===== src/rtl/booth_mul_pipe.sv =====
// Pipelined radix-4 Booth multiplier (3 stages) with valid/ready handshake, signed/unsigned mode and tag passthrough.
// Optional multiply-accumulate enabled by defining BOOTH_MUL_ACCUM_EN.
module booth_mul_pipe #(
   parameter int WIDTH = 32,
   parameter int TAG_W = 4
) (
   input  logic               clk,
   input  logic               rst,
   input  logic               in_valid,
   output logic               in_ready,
   input  logic [WIDTH-1:0]   in_a,
   input  logic [WIDTH-1:0]   in_b,
   input  logic               in_signed,
   input  logic [TAG_W-1:0]   in_tag,
`ifdef BOOTH_MUL_ACCUM_EN
   input  logic               in_acc,
   input  logic               in_acc_clr,
`endif
   output logic               out_valid,
   input  logic               out_ready,
   output logic [2*WIDTH-1:0] out_result,
   output logic [TAG_W-1:0]   out_tag
);

   localparam int EW = WIDTH + 2;
   localparam int N  = EW / 2;
   localparam int M  = N + 1;
   localparam int PW = 2 * WIDTH;

   // Handshake: a transfer happens on a side when valid & ready are both high at the
   // rising edge. The whole pipe moves as one (advance) or holds as one; in_ready
   // depends only on out_valid/out_ready, so no path exists from in_valid to in_ready.
   logic advance;
   assign advance  = !out_valid || out_ready;
   assign in_ready = advance;

   logic [N-1:0][PW-1:0] pp_c;
   logic [PW-1:0]        corr_c;

   always_comb begin
      logic [PW-1:0] a_ext;
      logic [EW:0]   b_pad;
      logic [2:0]    grp;
      logic [PW-1:0] mag;
      logic          neg;
      pp_c   = '0;
      corr_c = '0;
      a_ext  = in_signed ? {{WIDTH{in_a[WIDTH-1]}}, in_a} : {{WIDTH{1'b0}}, in_a};
      b_pad  = {{2{in_signed & in_b[WIDTH-1]}}, in_b, 1'b0};
      for (int i = 0; i < N; i++) begin
         grp = b_pad[2*i +: 3];
         mag = '0;
         neg = 1'b0;
         case (grp)
            3'b001, 3'b010: mag = a_ext;
            3'b011:         mag = a_ext << 1;
            3'b100:         begin mag = a_ext << 1; neg = 1'b1; end
            3'b101, 3'b110: begin mag = a_ext; neg = 1'b1; end
            default:        mag = '0;
         endcase
         // Full sign extension at 2*WIDTH; the +1 of the negation lands in corr_c.
         pp_c[i]       = (neg ? ~mag : mag) << (2*i);
         corr_c[2*i]   = neg;
      end
   end

   // Carry-save reduction by repeated 3:2 levels until two rows remain.
   function automatic logic [2*PW-1:0] csa_tree(input logic [M-1:0][PW-1:0] rows_in);
      logic [M-1:0][PW-1:0] rows;
      logic [M-1:0][PW-1:0] nxt;
      int cnt;
      int nc;
      int full;
      rows = rows_in;
      cnt  = M;
      for (int lvl = 0; lvl < M; lvl++) begin
         if (cnt > 2) begin
            nxt  = '0;
            nc   = 0;
            full = (cnt / 3) * 3;
            for (int j = 0; j < M; j++) begin
               if (j < full && (j % 3) == 0) begin
                  nxt[nc]     = rows[j] ^ rows[j+1] ^ rows[j+2];
                  nxt[nc+1]   = ((rows[j] & rows[j+1]) | (rows[j] & rows[j+2]) |
                                 (rows[j+1] & rows[j+2])) << 1;
                  nc          = nc + 2;
               end else if (j >= full && j < cnt) begin
                  nxt[nc] = rows[j];
                  nc      = nc + 1;
               end
            end
            rows = nxt;
            cnt  = nc;
         end
      end
      return {rows[1], rows[0]};
   endfunction

   logic                 s1_valid;
   logic [N-1:0][PW-1:0] s1_pp;
   logic [PW-1:0]        s1_corr;
   logic [TAG_W-1:0]     s1_tag;
   logic                 s2_valid;
   logic [PW-1:0]        s2_sum;
   logic [PW-1:0]        s2_carry;
   logic [TAG_W-1:0]     s2_tag;
   logic [2*PW-1:0]      tree_out;
   logic [PW-1:0]        result_c;

   assign tree_out = csa_tree({s1_corr, s1_pp});

`ifdef BOOTH_MUL_ACCUM_EN
   logic          s1_acc, s1_acc_clr, s2_acc, s2_acc_clr;
   logic [PW-1:0] acc_reg;
   assign result_c = s2_sum + s2_carry + ((s2_acc && !s2_acc_clr) ? acc_reg : '0);
`else
   assign result_c = s2_sum + s2_carry;
`endif

   always_ff @(posedge clk or posedge rst) begin
      if (rst) begin
         s1_valid   <= 1'b0;
         s1_pp      <= '0;
         s1_corr    <= '0;
         s1_tag     <= '0;
         s2_valid   <= 1'b0;
         s2_sum     <= '0;
         s2_carry   <= '0;
         s2_tag     <= '0;
         out_valid  <= 1'b0;
         out_result <= '0;
         out_tag    <= '0;
`ifdef BOOTH_MUL_ACCUM_EN
         s1_acc     <= 1'b0;
         s1_acc_clr <= 1'b0;
         s2_acc     <= 1'b0;
         s2_acc_clr <= 1'b0;
         acc_reg    <= '0;
`endif
      end else if (advance) begin
         s1_valid  <= in_valid;
         s2_valid  <= s1_valid;
         out_valid <= s2_valid;
         if (in_valid) begin
            s1_pp   <= pp_c;
            s1_corr <= corr_c;
            s1_tag  <= in_tag;
`ifdef BOOTH_MUL_ACCUM_EN
            s1_acc     <= in_acc;
            s1_acc_clr <= in_acc_clr;
`endif
         end
         if (s1_valid) begin
            s2_sum   <= tree_out[PW-1:0];
            s2_carry <= tree_out[2*PW-1:PW];
            s2_tag   <= s1_tag;
`ifdef BOOTH_MUL_ACCUM_EN
            s2_acc     <= s1_acc;
            s2_acc_clr <= s1_acc_clr;
`endif
         end
         if (s2_valid) begin
            out_result <= result_c;
            out_tag    <= s2_tag;
`ifdef BOOTH_MUL_ACCUM_EN
            acc_reg    <= result_c;
`endif
         end
      end
   end

endmodule


===== config.mk =====
export PLATFORM = asap7
export DESIGN_NAME = booth_mul_pipe
export DESIGN_NICKNAME = d
export VERILOG_FILES = /design/src/rtl/booth_mul_pipe.sv
export SDC_FILE = /design/constraint.sdc
export NUM_CORES = 2
export LEC_CHECK = 0
export BUFFER_PORTS_ARGS = -buffer_cell BUFx2_ASAP7_75t_R
export CAP_MARGIN = 25
export CORE_MARGIN = 1.2
export CORE_UTILIZATION = 58
export CORNER = TC
export CTS_CLUSTER_DIAMETER = 10
export DETAILED_ROUTE_END_ITERATION = 10
export GPL_TIMING_DRIVEN = 0
export PLACE_DENSITY = 0.8
export SLEW_MARGIN = 20
export SYNTH_ARGS = -nofsm -noshare
export SYNTH_HDL_FRONTEND = slang
export SYNTH_SLANG_ARGS = --single-unit

===== constraint.sdc =====
# times in ps, capacitances in fF
create_clock -name clk -period 2000 [get_ports clk]
set_input_delay 0 -clock clk [delete_from_list [all_inputs] [get_ports clk]]
set_output_delay 0 -clock clk [all_outputs]
set_load 1 [all_outputs]

==> results.py <==
metrics = {
    "die": {
        "die_y_um": 41.79,
        "io_pins": 143,
        "dieWidth_um": 41.79,
        "core_area_mm2": 0.001539,
        "rows": 145,
        "floorplan.initialDensity_pct": 58.47,
        "die_area_mm2": 0.001746,
    },
    "layout": {
        "layout-drive-gt1-share_pct": 36.02,
        "num_antenna_cells": 0,
        "nets": 8121,
        "area_growth_syn_to_layout_pct": 11.08,
        "final_instance_count_excl_fillers": 7914,
        "finish.instance_area_um2": 999.6,
    },
    "logic_synthesis": {
        "netlist_top_cells_count": "INVx1 (885), DFFASRHQNx1 (794), OA21x2 (682), FAx1 (538), BUFx2 (490)",
        "ys_types": 44,
        "cell_with_the_most_instances_after_synthesis": "INVx1",
        "synth_top_area_cell": "DFFASRHQNx1",
        "synth_top_cell_area_share_pct": 33.45,
        "synthesis.area_per_instance_um2": 0.1432,
        "synth_comb_area_leader": "compound AO/OA/AOI/OAI gates",
        "cell_area_after_technology_mapping_um2": 899.9,
        "syn-instance-count": 6285,
        "synth_adder_area_share_pct": 13.23,
        "synth_xor_xnor_area_share_pct": 13.69,
        "synth-main-ff-cell": "DFFASRHQNx1",
        "yosysWarningCount": 1,
        "post_synthesis_compound_gate_area_fraction_pct": 22.32,
        "simple_gate_area_share_of_the_yosys_netlist_pct": 9.006,
        "yosysSeqAreaShare_pct": 33.45,
        "asyncSetResetFlopFracSynth_pct": 100.0,
        "postSynthRegisterBits": 794,
        "synth.top_cells.by_area": "DFFASRHQNx1 (33%), FAx1 (12%), XOR2x2 (7.9%)",
    },
    "timing": {
        "clock_skew_ps": 15.12,
        "setup_viol": 0,
        "clock.fmax_mhz": 1123,
        "timing_worst_slew_pin_value_ps": 288.0,
        "max-slew-margin-rel_pct": 9.989,
        "finalCritPeriodShare_pct": 44.53,
        "sum_of_negative_setup_slack_ps": 0,
        "finalHoldViolCount": 0,
        "rsz_0062_raised_after_global_routing": "no",
        "post-route-min-period_ps": 890.6,
        "drv_slew": 0,
    },
    "global_route": {
        "grt_pass1_vias": 57020,
        "grt-ovfl-total": 0,
        "wire_length_of_the_first_global_routing_pass_um": 37120,
        "grt_usage_pct": 17.74,
        "grt_start_max_net_pins": 80,
    },
    "critical_path": {
        "depth_of_the_most_critical_reg_to_reg_path": 15,
        "worst_reg2reg_startpoint": "s1_pp[254]",
        "cp_data_arrival_time_ps": 972,
        "timing.critical_path.fanout_max": 10,
        "critPathKind": "reg2reg",
        "crit_path_start_kind": "register",
        "end_kind": "register",
        "timing.critical_path.required_ps": 2082,
        "worst_setup_path_startpoint": "s1_pp[254]",
    },
    "clocking": {
        "total_number_of_clock_tree_sinks": 794,
        "cts_max_path_buffers": 3,
        "clk_pin_slew_worst_paths_ps": 17,
        "root_buffer": "BUFx8",
        "cts_setup_buffers": 0,
        "numCtsBuffers": 49,
        "tritoncts": "built",
        "clk-insertion-delay-late_ps": 112,
        "number_of_h_tree_levels": 2,
    },
    "min_path": {
        "worstHoldPathType": "in2reg",
        "min_from": "in_a[24]",
        "whs_path_depth": 6,
    },
    "drt": {
        "routed-via-count": 65440,
        "drt-initial-drc-count": 2000,
        "drt-pass1-iter-count": 5,
        "drt-total-wl_um": 26330,
        "post_drt_via_cell_ratio": 8.269,
        "ant_nets": 0,
        "routed_wire_length_per_instance_um": 3.327,
        "drc": 0,
    },
    "flow_run": {
        "max_cap_viol_count": 0,
    },
    "placement": {
        "detailed_place_hpwl_um": 20720,
        "placedInstanceArea_um2": 959.0,
        "place.gp.congestion": 0.6902,
        "numPortBuffers": 124,
        "numPlacedInstances": 7578,
    },
    "outcome": {
        "status": "complete, no violations",
    },
}
[state kept, by name (all words and copies together) (netlist names)]
| name | count |
|---|---|
| s2_sum | 64 |
| s2_valid | 1 |
| s1_valid | 1 |
| s1_corr | 16 |
| s2_carry | 59 |
| s2_tag | 4 |
| out_valid | 1 |
| out_result | 64 |
| s1_pp | 576 |
| s1_tag | 4 |
| out_tag | 4 |
[worst max-delay path, stage by stage (launching register included)]
cell and delay (ps):
DFFASRHQNx1 63, INVx1 46, FAx1 105, INVx1 60, FAx1 151, NAND2x1 104
NAND2x1 32, BUFx2 45, XNOR2x2 37, FAx1 28, XNOR2x2 34, XNOR2x2 35
XNOR2x2 29, XNOR2x2 35, XNOR2x2 28, AO21x1 18
[cell families (layout without fill, tap and decap cells)]
family | count (synthesis) | in the layout
flops | 794 | 794
xor+xnor | 767 | 767
simple gates | 914 | 914
buf+inv | 1378 | 1851
fa+ha+maj | 608 | 608
compound gates | 1823 | 1823
other cells | 1 | 794
[layout make-up]
type                    count  area [µm²]
plain buffers             492       35.90
repair buffers            381       31.57
flip-flops and latches    794       301.0
clock buffers              72       19.32
inverters                 886       38.87
well taps                 363       10.59
fillers                  7459       539.4
tie cells                 794       34.73
multi-input cells        4112       524.2
clock inverters            20       3.470
[layer usage]
layer	part of all wire [%]	GRT usage [%]	up-vias	wire length, µm
M6	0.34	0.08812	27	89
M3	47	34.63	7386	12320
M5	4.3	4.670	98	1145
M7	0.26	0.3622	-	69
M1	-	-	20830	-
M2	26	37.55	36300	6766
M4	23	10.73	794	5942
[final timing paths]
path | to | slack (ps)
max | s2_sum[63] | 1109
min | s1_pp[156] | 8
max reg2reg | s2_sum[63] | 1109
min reg2reg | s1_pp[254] | 58
max in group asynchronous | s1_pp[423] | 1728
min in group asynchronous | s2_carry[6] | 13
[through the flow]
| stage | setup WS (ps) | hold slack, ps | utilization [%] |
|---|---|---|---|
| CTS | 1118 | 0.1310 | 64.95 |
| global placement | 475.3 | 28.37 | 62.00 |
| floorplan | 892.3 | 10.67 | - |
| global route | 1084 | 3.606 | 64.95 |
| detailed placement | 1131 | 28.40 | 62.31 |
| finish | 1109 | 8.148 | 64.95 |
[cells in the final DEF (no fill, tap or decap), drive strengths merged, types with 2 or more instances in the layout]
master / count
AND2: 91
AND3: 85
AND4: 13
AND5: 2
AO21: 394
AO211: 3
AO22: 472
AO221: 27
AO32: 2
AOI21: 68
AOI221: 4
BUF: 945
CKINVDC: 6
DFFASRHQN: 794
FA: 538
INV: 900
MAJ: 70
NAND2: 459
NAND3: 5
NOR2: 93
OA21: 682
OA211: 49
OA22: 4
OA221: 2
OA31: 6
OAI21: 102
OAI22: 6
OR2: 89
OR3: 62
OR4: 13
TIEHI: 794
XNOR2: 319
XOR2: 448
[what timing repair did]
action	in CTS	in global routing
hold buffers	244	0
endpoints found under the hold margin	714	0
endpoints found under the setup margin	0	0
Power is not shown: default switching activity piles up to over one toggle a cycle in this logic, so the estimate is an artifact.
